### src/rtl/vga_cap_pkg.sv
// Shared types and constants for the VGA scanline capture peripheral.
package vga_cap_pkg;

   typedef enum logic [2:0] {
      StIdle,
      StWaitVsync,
      StCountLines,
      StWaitPorch,
      StCapture,
      StDone
   } state_t;

   localparam logic [5:0] REG_CTRL   = 6'h30;
   localparam logic [5:0] REG_PORCH  = 6'h34;
   localparam logic [5:0] REG_STATUS = 6'h3C;

   localparam int unsigned STAT_BUSY     = 0;
   localparam int unsigned STAT_DONE     = 1;
   localparam int unsigned STAT_SHORT    = 2;
   localparam int unsigned STAT_NO_LINE  = 3;
   localparam int unsigned STAT_LINE_LSB = 4;

   localparam int unsigned UI_PIXEL = 0;
   localparam int unsigned UI_HSYNC = 1;
   localparam int unsigned UI_VSYNC = 2;

   function automatic logic bus_active(input logic [1:0] n);
      return n != 2'b11;
   endfunction

   function automatic logic bus_wide(input logic [1:0] n);
      return (n == 2'b01) || (n == 2'b10);
   endfunction

endpackage

### src/rtl/vga_cap_sync_edge.sv
// Registers pixel/hsync/vsync once more, normalizes syncs to active-high and
// produces single-cycle assert/deassert pulses aligned with the registered pixel.
module vga_cap_sync_edge
   import vga_cap_pkg::*;
#(
   parameter bit SYNC_ACTIVE_LOW = 1'b1
) (
   input  logic       clk,
   input  logic       rst,
   input  logic [2:0] raw,
   output logic       pixel,
   output logic       hsync_assert,
   output logic       hsync_deassert,
   output logic       vsync_assert
);

   localparam logic [2:0] POLARITY = {SYNC_ACTIVE_LOW, SYNC_ACTIVE_LOW, 1'b0};

   logic [2:0] raw_q;
   logic [2:0] norm;
   logic       hsync_prev;
   logic       vsync_prev;

   assign norm = raw_q ^ POLARITY;

   always_ff @(posedge clk or posedge rst) begin
      if (rst) begin
         // Out of reset the syncs look idle, so no spurious edge is seen.
         raw_q      <= POLARITY;
         hsync_prev <= 1'b0;
         vsync_prev <= 1'b0;
      end else begin
         raw_q      <= raw;
         hsync_prev <= norm[UI_HSYNC];
         vsync_prev <= norm[UI_VSYNC];
      end
   end

   assign pixel          = norm[UI_PIXEL];
   assign hsync_assert   = norm[UI_HSYNC] & ~hsync_prev;
   assign hsync_deassert = ~norm[UI_HSYNC] & hsync_prev;
   assign vsync_assert   = norm[UI_VSYNC] & ~vsync_prev;

endmodule

### src/rtl/tqvp_rejunity_vga_capture.sv
// TinyQV peripheral capturing one 1bpp VGA scanline into a readable buffer.
// Define VGA_CAP_IRQ_EN to drive user_interrupt from the done flag.
module tqvp_rejunity_vga_capture
   import vga_cap_pkg::*;
#(
   parameter int unsigned PIXEL_COUNT     = 320,
   parameter int unsigned SAMPLE_DIV      = 1,
   parameter bit          SYNC_ACTIVE_LOW = 1'b1,
   parameter logic [7:0]  PORCH_RESET     = 8'd48
) (
   input  logic        clk,
   input  logic        rst,
   input  logic [7:0]  ui_in,
   output logic [7:0]  uo_out,
   input  logic [5:0]  address,
   input  logic [31:0] data_in,
   input  logic [1:0]  data_write_n,
   input  logic [1:0]  data_read_n,
   output logic [31:0] data_out,
   output logic        data_ready,
   output logic        user_interrupt
);

   localparam int unsigned      IDX_W     = $clog2(PIXEL_COUNT + 1);
   localparam logic [IDX_W-1:0] LAST_IDX  = IDX_W'(PIXEL_COUNT - 1);
   localparam logic [7:0]       DIV_LAST  = 8'(SAMPLE_DIV - 1);
   localparam logic [4:0]       NUM_WORDS = 5'(PIXEL_COUNT / 32);

   state_t                   state;
   logic                     busy, done, short_line, no_line;
   logic [9:0]               line_cnt, target;
   logic [7:0]               porch, delay, div_cnt;
   logic [IDX_W-1:0]         idx;
   logic [PIXEL_COUNT-1:0]   buffer;
   logic                     pixel, hs_assert, hs_deassert, vs_assert;
   logic                     wr_ctrl, wr_porch, wr_status;
   logic [31:0]              status;
   logic                     unused_bits;

   vga_cap_sync_edge #(
      .SYNC_ACTIVE_LOW(SYNC_ACTIVE_LOW)
   ) u_sync_edge (
      .clk           (clk),
      .rst           (rst),
      .raw           (ui_in[2:0]),
      .pixel         (pixel),
      .hsync_assert  (hs_assert),
      .hsync_deassert(hs_deassert),
      .vsync_assert  (vs_assert)
   );

   assign wr_ctrl   = (address == REG_CTRL) && bus_wide(data_write_n);
   assign wr_porch  = (address == REG_PORCH) && bus_active(data_write_n);
   assign wr_status = (address == REG_STATUS) && bus_active(data_write_n);

   always_ff @(posedge clk or posedge rst) begin
      if (rst) begin
         state      <= StIdle;
         busy       <= 1'b0;
         done       <= 1'b0;
         short_line <= 1'b0;
         no_line    <= 1'b0;
         line_cnt   <= '0;
         target     <= '0;
         porch      <= PORCH_RESET;
         delay      <= '0;
         div_cnt    <= '0;
         idx        <= '0;
         buffer     <= '0;
      end else begin
         if (wr_porch) porch <= data_in[7:0];
         if (wr_status) begin
            done       <= 1'b0;
            short_line <= 1'b0;
            no_line    <= 1'b0;
         end
         if (wr_ctrl) begin
            // Arming (or re-arming) always restarts from the next frame.
            target     <= data_in[9:0];
            done       <= 1'b0;
            short_line <= 1'b0;
            no_line    <= 1'b0;
            buffer     <= '0;
            state      <= StWaitVsync;
            busy       <= 1'b1;
         end else begin
            case (state)
               StIdle: ;
               StWaitVsync: begin
                  if (vs_assert) begin
                     line_cnt <= '0;
                     state    <= StCountLines;
                  end
               end
               StCountLines: begin
                  if (vs_assert) begin
                     no_line <= 1'b1;
                     done    <= 1'b1;
                     state   <= StDone;
                  end else if (hs_deassert) begin
                     if (line_cnt == target) begin
                        idx     <= '0;
                        div_cnt <= '0;
                        delay   <= porch;
                        // porch pixels are skipped after the pixel seen with the deassert
                        state   <= (porch == 8'd0) ? StCapture : StWaitPorch;
                     end else if (line_cnt != 10'h3FF) begin
                        line_cnt <= line_cnt + 10'd1;
                     end
                  end
               end
               StWaitPorch: begin
                  delay <= delay - 8'd1;
                  if (delay == 8'd1) state <= StCapture;
               end
               StCapture: begin
                  if (hs_assert) begin
                     short_line <= 1'b1;
                     done       <= 1'b1;
                     state      <= StDone;
                  end else begin
                     div_cnt <= (div_cnt == DIV_LAST) ? 8'd0 : div_cnt + 8'd1;
                     if (div_cnt == 8'd0) begin
                        buffer[idx] <= pixel;
                        idx         <= idx + 1'b1;
                        if (idx == LAST_IDX) begin
                           done  <= 1'b1;
                           state <= StDone;
                        end
                     end
                  end
               end
               StDone: begin
                  state <= StIdle;
                  busy  <= 1'b0;
               end
               default: begin
                  state <= StIdle;
                  busy  <= 1'b0;
               end
            endcase
         end
      end
   end

   always_comb begin
      status                        = '0;
      status[STAT_BUSY]             = busy;
      status[STAT_DONE]             = done;
      status[STAT_SHORT]            = short_line;
      status[STAT_NO_LINE]          = no_line;
      status[STAT_LINE_LSB +: 10]   = line_cnt;
   end

   always_comb begin
      data_out = '0;
      if ({1'b0, address[5:2]} < NUM_WORDS) begin
         data_out = buffer[{address[5:2], 5'd0} +: 32];
      end else if (address == REG_PORCH) begin
         data_out = {24'd0, porch};
      end else if (address == REG_STATUS) begin
         data_out = status;
      end
   end

   assign uo_out      = {6'b0, done, busy};
   assign data_ready  = 1'b1;
   assign unused_bits = ^{ui_in[7:3], data_in[31:10], data_read_n};

`ifdef VGA_CAP_IRQ_EN
   assign user_interrupt = done;
`else
   assign user_interrupt = 1'b0;
`endif

endmodule
### config.mk
export PLATFORM = ihp-sg13g2
export DESIGN_NAME = tqvp_rejunity_vga_capture
export DESIGN_NICKNAME = d
export VERILOG_FILES = /design/src/rtl/vga_cap_pkg.sv /design/src/rtl/vga_cap_sync_edge.sv /design/src/rtl/tqvp_rejunity_vga_capture.sv
export SDC_FILE = /design/constraint.sdc
export NUM_CORES = 1
export LEC_CHECK = 0
export BUFFER_PORTS_ARGS = -buffer_cell sg13g2_buf_2
export CAP_MARGIN = 20
export CORE_MARGIN = 20
export CORE_UTILIZATION = 62
export DETAILED_ROUTE_END_ITERATION = 16
export PLACE_DENSITY = 0.8
export SYNTH_ARGS = -nofsm -noshare
export SYNTH_HDL_FRONTEND = slang
export SYNTH_SLANG_ARGS = --single-unit
### constraint.sdc
create_clock -name clk -period 9.6 [get_ports clk]
set_clock_uncertainty 0.15 [all_clocks]
set_input_delay 0.48 -clock clk [delete_from_list [all_inputs] [get_ports clk]]
set_output_delay 0.48 -clock clk [all_outputs]
set_load 0.02 [all_outputs]
==> qor.txt, run 1 <==
Status -> finished, final reports clean
Routed WL per cell -> 35.5 um
Fin nets -> 2554
Io pins -> 94
PortBufs -> 56
Clk buf depth -> 3
DP HPWL -> 66.8 mm
Metal3 wire length -> 38.6 mm
WL Metal4 -> 6.85 mm
F_max -> 314 MHz
Synthesis-to-layout area growth -> 2.92%
H-tree depth -> 3
Avg Vias per Cell -> 7.78
Max-Cap Viols -> 0
Max-fanout violation count -> 0
# diodes -> 0
Initial core utilization -> 0.630
# rows -> 67
Number of global-route vias before repair -> 18553
End of the worst register-to-register path -> buffer[27]
Clk root buf -> buf_8
Worst-case reg-to-reg path depth -> 8
Critical path startpoint category -> input port
Metal2 wire length -> 43.5 mm
Clock slew at reported path FFs -> 0.03 ns
Setup tns final -> 0 ns
Worst hold slack -> 0.0711 ns
DR iter-0 viols -> 1542
Post-synth top area share -> 0.461
Post-CTS sizing -> 0
Post-route ant nets -> 0
Fin. max-slew vios -> 0
Top cells by area, synth -> dfrbpq_1 46%, o21ai_1 8.9%, a21oi_1 8.6%
Total track usage -> 0.128
Post-synth top cells -> 400 x o21ai_1, 386 x a21oi_1, 385 x dfrbpq_1
Critical path class -> in2out
Die height -> 297 um
Worst Min Path Start -> u_sync_edge.raw_q[2]
Pin slew with the least headroom to its limit -> 0.652 ns
DIE WIDTH -> 297 um
Dpl cells -> 2442
Initial antenna violation count -> 0
Core area -> 64900 um^2
Critical Path End Type -> output port
Crit path max-delay family -> buffers and inverters
Synth unique cells -> 38
Tapcells -> 0
Bufs and invs on worst path -> 6
Fin crit period -> 3.18 ns
Yosys top cell by area -> dfrbpq_1
Worst-skew pair later-pin latency -> 0.34 ns
Final hold violations -> 0
CP required -> 8.97 ns
RSZ-0062 raised after global routing -> false
Synthesized instance count -> 2344
CTS buffer count -> 58
Syn Area/Cell -> 17.4 um^2
Seq/Total Area, Yosys -> 0.461
Synthesis Warnings -> 1
First drt pass iteration count -> 5
Hold path depth -> 0
Final Wtd Congestion -> 0.512
Top cell by count, worst path -> buf_1
DIE AREA -> 88100 um^2
Post-Layout Cell Count -> 2509
Peak supply drop -> 1.44 mV
Largest net degree at the start of global routing -> 9
Main synth FF type -> dfrbpq_1
Post-CTS Repair Setup Buffers -> 0
Slew margin rel. -> 0.740
Leak Pwr -> 1.72 uW
Crit path largest cell delay -> 0.35 ns
Vias -> 19529
Drt drc -> 0
First-pass GRT wire length -> 136 mm
Register-to-Register Setup Slack -> 7.10 ns
Most common cell in the netlist -> o21ai_1
Grt ovf -> 0
Clock Sink Count -> 385
Crit Path Max Fanout -> 8
Setup-failing EPs final -> 0
CP cell instances -> buf_2 -> buf_1 -> buf_1 -> buf_1 -> buf_1 -> mux4_1 -> nor2b_1 -> a21oi_1 -> o21ai_1 -> buf_2
Power Density -> 110 nW/um^2
Share of layout cells above drive strength 1 -> 0.0646
Crit path DAT -> 2.55 ns
# hold bufs at CTS -> 0
Hold crit path type -> reg2reg
Flops & latches, synth -> 385
Mapped cell area -> 40900 um^2
R2R Path Start -> state[1]
Total wire length -> 89.1 mm
Final period util -> 0.332
Hold worst-path end -> u_sync_edge.vsync_prev
Slowest CP cell -> buf_1
CTS tree -> built
kinds of logic (layout without fill, tap and decap cells):
logic type	after synthesis	in the layout	synth area share
xor gates and xnor gates	11	11	0.00391
and+or+nand+nor	639	639	0.144
AOI/OAI and AO/OA	824	824	0.186
DFF	385	385	0.461
other	2	8	0.000355
buffers and inverters	373	532	0.124
muxes	110	110	0.0801
power breakdown:
| group | internal [uW] | switching, uW |
|---|---|---|
| Clock | 925 | 487 |
| Combinational | 262 | 291 |
| Sequential | 2530 | 133 |
cell usage in the layout (no fill, tap or decap), types with 6 or more instances in the layout:
cell type,Yosys,routed
buf_8,50,9
a221oi_1,12,12
nor4_2,11,11
tielo,1,7
nor3_1,10,10
buf_2,91,56
a21o_1,8,8
mux2_1,46,46
and2_1,29,29
xnor2_1,11,11
nand4_1,9,9
o21ai_1,400,400
nor4_1,8,8
inv_1,24,25
nand3_1,333,333
a22oi_1,15,15
dfrbpq_1,385,385
a21oi_1,386,386
nor2b_1,46,46
mux4_1,64,64
buf_1,140,384
or2_1,8,8
nand2_1,84,84
and2_2,15,15
nor3_2,6,6
nor2_1,40,40
buf_16,31,57
nand2b_1,21,21
nand3b_1,6,6
or3_1,7,7
metal layers:
metal,part of all wire,GRT usage,vias to the layer above
Metal1,-,-,9027
Metal2,0.49,0.324,9465
Metal3,0.43,0.195,1016
Metal4,0.077,0.00749,21
Metal5,0.0012,0,-
stage by stage:
stage / power (uW) / setup WS [ns] / utilization / instance area (um^2)
after detailed placement: 3210 / 6.38 / 0.605 / 39300
after CTS: 4610 / 6.37 / 0.648 / 42100
after global placement: 3170 / 6.41 / 0.605 / 39300
after floorplan: 3140 / 2.28 / - / 40900
after global routing: 4750 / 6.26 / 0.648 / 42100
final: 4630 / 6.42 / 0.648 / 42100
worst reg2reg max path, stage by stage, from the launching register on:
cell and delay [ns]:
dfrbpq_1 0.24, nor2_2 0.13, nand3_1 0.38, nor4_2 0.38, nand2_1 0.35, buf_1 0.26
buf_1 0.23, o21ai_1 0.16, a21oi_1 0.09
how the worst max path moves through the flow:
stage               cells after the start       start  slack [ns]           end
finish                                 10  address[2]        6.42  data_out[29]
global route                           10  address[2]        6.26  data_out[29]
CTS                                    10  address[2]        6.37  data_out[29]
detailed placement                     10  address[2]        6.38  data_out[29]
global placement                       10  address[2]        6.41  data_out[29]
floorplan                               1         rst        2.28     buffer[0]
final cells by class:
| cell class | instances | area [um^2] |
|---|---|---|
| Tie cell | 8 | 58.1 |
| Timing Repair Buffer | 440 | 3290 |
| Clock inverter | 1 | 5.44 |
| Inverter | 25 | 138 |
| Fill cell | 3010 | 22800 |
| Multi-Input combinational cell | 1584 | 16900 |
| Sequential cell | 385 | 18900 |
| Clock buffer | 66 | 2800 |
registers in the layout, indices dropped and copies added (netlist names):
name                    count
busy                        1
short_line                  1
target                     10
line_cnt                   10
done                        1
div_cnt                     8
delay                       8
no_line                     1
state                       3
u_sync_edge.hsync_prev      1
buffer                    320
idx                         9
u_sync_edge.raw_q           3
u_sync_edge.vsync_prev      1
porch                       8
(Power assumes the default switching activity.)
==> run 2: changes to the inputs <==
--- a/config.mk
+++ b/config.mk
@@ -8,9 +8,9 @@
 export BUFFER_PORTS_ARGS = -buffer_cell sg13g2_buf_2
 export CAP_MARGIN = 20
 export CORE_MARGIN = 20
-export CORE_UTILIZATION = 62
+export CORE_UTILIZATION = 56
 export DETAILED_ROUTE_END_ITERATION = 16
-export PLACE_DENSITY = 0.8
+export PLACE_DENSITY = 0.76
 export SYNTH_ARGS = -nofsm -noshare
 export SYNTH_HDL_FRONTEND = slang
 export SYNTH_SLANG_ARGS = --single-unit
==> constraint.sdc (replaced) <==
create_clock -name clk -period 2.8 [get_ports clk]
set_clock_uncertainty 0.15 [all_clocks]
set_input_delay 0.14 -clock clk [delete_from_list [all_inputs] [get_ports clk]]
set_output_delay 0.14 -clock clk [all_outputs]
set_load 0.02 [all_outputs]
==> qor.txt, run 2 (synthesis gave the netlist of run 1 again) <==
Synthesis-to-layout area growth -> 3.77%
Largest registers -> buffer (320), line_cnt (10), target (10)
DIE WIDTH -> 310 um (+4.5%)
First-pass GRT wire length -> 138 mm (+1.3%)
Finished layout cell area -> 42400 um^2 (+0.83%)
Number of global-route vias before repair -> 18845 (+1.6%)
Fin crit period -> 2.45 ns
Most flops, register -> buffer
Clk root buf -> buf_8
RSZ-0062 raised after global routing -> false
Setup-failing EPs final -> 0 (unchanged)
Filler cells -> 3563 (+18%)
# diodes -> 0 (unchanged)
Sequential Area -> 18900 um^2 (unchanged)
Setup tns final -> 0 ns (unchanged)
Max reg flops -> 320 (unchanged)
Max-Cap Viols -> 0 (unchanged)
Clock slew at reported path FFs -> 0.03 ns (about the same)
DIE AREA -> 96200 um^2 (+9.2%)
Routed WL per cell -> 35.1 um (-1.2%)
Worst-skew pair later-pin latency -> 0.34 ns (about the same)
Share of layout cells above drive strength 1 -> 0.0714 (+0.00683)
Clock Sink Count -> 385 (unchanged)
Leak Pwr -> 2.09 uW (+21%)
Fin util -> 0.594 (-0.0538)
Status -> finished, final reports clean
# rows -> 70 (+4.5%)
Total track usage -> 0.118 (-0.0103)
Grt ovf -> 0 (unchanged)
Initial antenna violation count -> 0 (unchanged)
Post-route ant nets -> 0 (unchanged)
Slew margin rel. -> 0.747 (+0.00701)
First drt pass iteration count -> 5 (unchanged)
Post-CTS Repair Setup Buffers -> 0 (unchanged)
H-tree depth -> 3 (unchanged)
PortBufs -> 56 (unchanged)
Core area -> 71400 um^2 (+10%)
Commonest non-fill, non-tap cell in the layout -> o21ai_1
Crit Path Max Fanout -> 8 (unchanged)
Fin. max-slew vios -> 0 (unchanged)
Pin slew with the least headroom to its limit -> 0.635 ns (-0.0176 ns)
Avg Vias per Cell -> 7.66 (-1.6%)
Final Wtd Congestion -> 0.521 (+1.8%)
Vias -> 19411 (-0.60%)
Io pins -> 94 (unchanged)
Power Density -> 374 nW/um^2 (+240%)
F_max -> 409 MHz
Multi-input gate area -> 16900 um^2 (unchanged)
Final period util -> 0.874
Final hold violations -> 0 (unchanged)
Post-CTS sizing -> 0 (unchanged)
Peak supply drop -> 5.82 mV (+300%)
Clk buf depth -> 3 (unchanged)
Tapcells -> 0 (unchanged)
Critical Path End Type -> flip-flop
Max-fanout violation count -> 0 (unchanged)
Critical path startpoint category -> flip-flop
CP required -> 2.87 ns (-6.10 ns)
Critical path class -> reg2reg
Drt drc -> 0 (unchanged)
DP HPWL -> 66.9 mm (+0.18%)
# hold bufs at CTS -> 13 (+13)
CTS buffer count -> 58 (unchanged)
CTS tree -> built
Worst hold slack -> 0.0481 ns (-0.0231 ns)
Die height -> 310 um (+4.5%)
Dpl cell area -> 39400 um^2 (+0.35%)
DR iter-0 viols -> 1573 (+2.0%)
Fin nets -> 2580 (+1.0%)
Most frequent cells in the layout -> 400 x o21ai_1, 386 x a21oi_1, 385 x dfrbpq_1, 379 x buf_1, 333 x nand3_1
Initial core utilization -> 0.573 (-0.0570)
Hold crit path type -> in2async
Crit path DAT -> 2.51 ns (-0.04 ns)
Largest net degree at the start of global routing -> 9 (unchanged)
Total wire length -> 89.0 mm (-0.14%)
==> run 2: cell types whose count changed in the layout (fill, tap and decap cells not counted) <==
cell	previous run	this run
buf_4	0	1
buf_1	384	379
buf_2	56	73
inv_1	25	24
dlygate4sd3_1	0	13
inv_4	0	1
==> run 2: metrics by stage <==
| stage | setup WS [ns] | power (uW) | std cells |
|---|---|---|---|
| 6_report | 0.353 | 15900 | 2535 |
| 5_1_grt | 0.227 | 16300 | 2535 |
| 4_1_cts | 0.424 | 15800 | 2535 |
| 3_5_place_dp | 0.442 | 11000 | 2455 |
| 3_3_place_gp | 0.577 | 10900 | 2455 |
| 2_1_floorplan | 0.638 | 10600 | 2350 |
==> run 2: final timing paths <==
kind / end / slack, ns / start / cells after the start
max: buffer[221] / 0.35 / state[1] / 7
min: buffer[28] / 0.05 / rst / 3
max reg2reg: buffer[221] / 0.35 / state[1] / 7
min reg2reg: u_sync_edge.vsync_prev / 0.07 / u_sync_edge.raw_q[2] / 0
max in group asynchronous: buffer[195] / 1.64 / rst / 6
min in group clk: short_line / 0.05 / data_write_n[0] / 5
==> run 2: area by class of cell <==
class,instances,share of cell area
sequential,385,0.445
tie,8,0.00137
multi-input combinational,1584,0.399
clock buffer,66,0.0659
timing repair buffer,466,0.0858
clock inverter,1,0.000128
inverter,25,0.00338
==> run 2: worst max-delay path: stages, from the launching register on <==
cell and delay (ns):
dfrbpq_1 0.24, nor2_2 0.11, nand3_1 0.33, nor4_2 0.53
nand2_1 0.51, buf_2 0.24, o21ai_1 0.12, a21oi_1 0.08
==> run 2: per-layer routing <==
metal	vias up	part of all wire	routed length [um]	global-route usage
Metal5	-	0.0022	198	0
Metal4	34	0.076	6810	0.00496
Metal3	1063	0.44	38800	0.182
Metal2	9230	0.49	43200	0.296
Metal1	9084	-	-	-
==> run 2: power by group <==
group	internal, uW	switching [uW]
logic	909	991
registers	8680	454
clock network	3170	1660
total	12800	3100
==> run 3: changes to the inputs <==
--- a/config.mk
+++ b/config.mk
@@ -10,7 +10,7 @@
 export CORE_MARGIN = 20
 export CORE_UTILIZATION = 56
 export DETAILED_ROUTE_END_ITERATION = 16
-export PLACE_DENSITY = 0.76
+export PLACE_DENSITY = 0.91
 export SYNTH_ARGS = -nofsm -noshare
 export SYNTH_HDL_FRONTEND = slang
 export SYNTH_SLANG_ARGS = --single-unit
==> qor.txt, run 3 (synthesis gave the netlist of run 1 again) <==
Status -> finished, final reports clean
GRT Metal3 Usage -> 0.192 (+0.0101)
Clock Power Share -> 0.304 (about the same)
Initial core utilization -> 0.573 (unchanged)
Register-to-Register Setup Slack -> 0.32 ns (-0.03 ns)
Max reg flops -> 320 (unchanged)
Commonest non-fill, non-tap cell in the layout -> o21ai_1
Crit Path Max Fanout -> 8 (unchanged)
Clock Sink Count -> 385 (unchanged)
Pwr Total -> 16000 uW (+0.81%)
Critical Path End Type -> flip-flop
Fin crit period -> 2.48 ns (+0.0325 ns)
First drt pass iteration count -> 5 (unchanged)
Final hold violations -> 0 (unchanged)
Hold crit path type -> reg2reg
RSZ-0062 raised after global routing -> false
F_max -> 403 MHz (-1.3%)
Slew margin rel. -> 0.688 (-0.0591)
Dpl cells -> 2460 (+0.20%)
Setup tns final -> 0 ns (unchanged)
Die height -> 310 um (unchanged)
Number of global-route vias before repair -> 19325 (+2.5%)
GR peak layer -> Metal2
Initial antenna violation count -> 0 (unchanged)
Crit path largest cell delay -> 0.50 ns (-0.03 ns)
Clk root buf -> buf_8
Tapcells -> 0 (unchanged)
Final period util -> 0.885 (+0.0116)
Post-Layout Cell Count -> 2540 (+0.20%)
CP required -> 2.86 ns (about the same)
Clk buf depth -> 3 (unchanged)
Share of layout cells above drive strength 1 -> 0.0681 (-0.00329)
Fin nets -> 2585 (+0.19%)
Vias -> 20687 (+6.6%)
CTS tree -> built
Synthesis-to-layout area growth -> 3.83% (about the same)
Metal2 Use GR -> 0.309 (+0.0131)
Largest registers -> buffer (320), line_cnt (10), target (10)
Avg Vias per Cell -> 8.14 (+6.4%)
Routed WL per cell -> 38.4 um (+9.4%)
DR iter-0 viols -> 1901 (+21%)
Io pins -> 94 (unchanged)
Power Density -> 377 nW/um^2 (+0.75%)
Leak Pwr -> 2.13 uW (+2.0%)
Drt drc -> 0 (unchanged)
Peak supply drop -> 14.8 mV (+150%)
Most flops, register -> buffer
First-pass GRT wire length -> 147 mm (+6.4%)
DIE AREA -> 96200 um^2 (unchanged)
Finished layout cell area -> 42500 um^2 (about the same)
Slowest CP cell -> nor4_2
Metal4 Resource Use GR -> 0.0227 (+0.0177)
Final Wtd Congestion -> 0.532 (+2.1%)
Critical path startpoint category -> flip-flop
Fin. max-slew vios -> 0 (unchanged)
Post-route ant nets -> 0 (unchanged)
Critical path class -> reg2reg
DP HPWL -> 70.4 mm (+5.2%)
# rows -> 70 (unchanged)
Dpl cell area -> 39400 um^2 (about the same)
Max-fanout violation count -> 0 (unchanged)
DIE WIDTH -> 310 um (unchanged)
CP cell instances -> nor2_2 -> nand3_1 -> nor4_2 -> nand2_1 -> buf_1 -> o21ai_1 -> a21oi_1
PortBufs -> 56 (unchanged)
Largest net degree at the start of global routing -> 9 (unchanged)
Total wire length -> 97.6 mm (+9.6%)
Most frequent cells in the layout -> 400 x o21ai_1, 392 x buf_1, 386 x a21oi_1, 385 x dfrbpq_1, 333 x nand3_1
Worst-skew pair later-pin latency -> 0.34 ns (about the same)
Clock slew at reported path FFs -> 0.03 ns (about the same)
Post-CTS sizing -> 0 (unchanged)
H-tree depth -> 3 (unchanged)
Core area -> 71400 um^2 (unchanged)
Grt ovf -> 0 (unchanged)
Crit path DAT -> 2.54 ns (+0.03 ns)
Pin slew with the least headroom to its limit -> 0.783 ns (+0.148 ns)
Internal power -> 12800 uW (unchanged)
CTS buffer count -> 58 (unchanged)
Total track usage -> 0.128 (+0.0102)
# diodes -> 0 (unchanged)
Psw -> 3230 uW (+4.1%)
Seq pwr share -> 0.573 (-0.003)
Setup-failing EPs final -> 0 (unchanged)
Max-Cap Viols -> 0 (unchanged)
Gate power share -> 0.123 (+0.003)
Sw frac -> 0.202 (+0.00643)
## run 3: cell type report
class | count | area (um^2)
inverters | 25 | 143
fillers | 3360 | 28900
clock inverters | 1 | 5.44
tie cells | 8 | 58.1
multi-input cells | 1584 | 16900
flip-flops and latches | 385 | 18900
clock buffers | 66 | 2800
repair buffers | 471 | 3660
## run 3: per-layer routing
| metal | wire length, um | up-vias |
|---|---|---|
| Metal2 | 43700 | 9842 |
| Metal5 | 827 | - |
| Metal3 | 41100 | 1640 |
| Metal4 | 12000 | 100 |
| Metal1 | - | 9105 |
## run 3: path summary, 6_finish.rpt
path,from,cells after the start,end
hold / removal,u_sync_edge.raw_q[2],0,u_sync_edge.vsync_prev
setup reg to reg,state[1],7,buffer[234]
hold reg to reg,u_sync_edge.raw_q[2],0,u_sync_edge.vsync_prev
setup / recovery,state[1],7,buffer[234]
max in group asynchronous,rst,6,target[1]
min in group asynchronous,rst,3,buffer[144]
## run 3: metrics by stage
| step | hold WS (ns) | util | setup WS, ns |
|---|---|---|---|
| 3_3_place_gp | 0.0602 | 0.552 | 0.587 |
| 3_5_place_dp | 0.0645 | 0.552 | 0.508 |
| 4_1_cts | 0.0220 | 0.595 | 0.456 |
| 6_report | 0.0695 | 0.595 | 0.321 |
| 5_1_grt | 0.0505 | 0.595 | 0.241 |
| 2_1_floorplan | 0.0222 | - | 0.638 |
## run 3: what timing repair did
item | 4_1_cts | 5_1_grt
hold endpoints to repair | 21 | 0
setup buffers | 0 | 0
hold buffers | 13 | 0
## run 3: power groups by stage
stage | Combinational [uW] | Sequential, uW | Clock, uW
detailed placement | 1860 | 9180 | 0
floorplan | 1590 | 9030 | 0
global placement | 1750 | 9120 | 0
finish | 1960 | 9170 | 4860
CTS | 1920 | 9140 | 4820
global route | 2120 | 9220 | 5020
## run 3: worst max-delay path: cells and delay by family (launching register included)
family / cells / cell delay, ns
compound gates: 2 / 0.29
buf+inv: 1 / 0.26
flops: 1 / 0.24
simple gates: 4 / 1.40
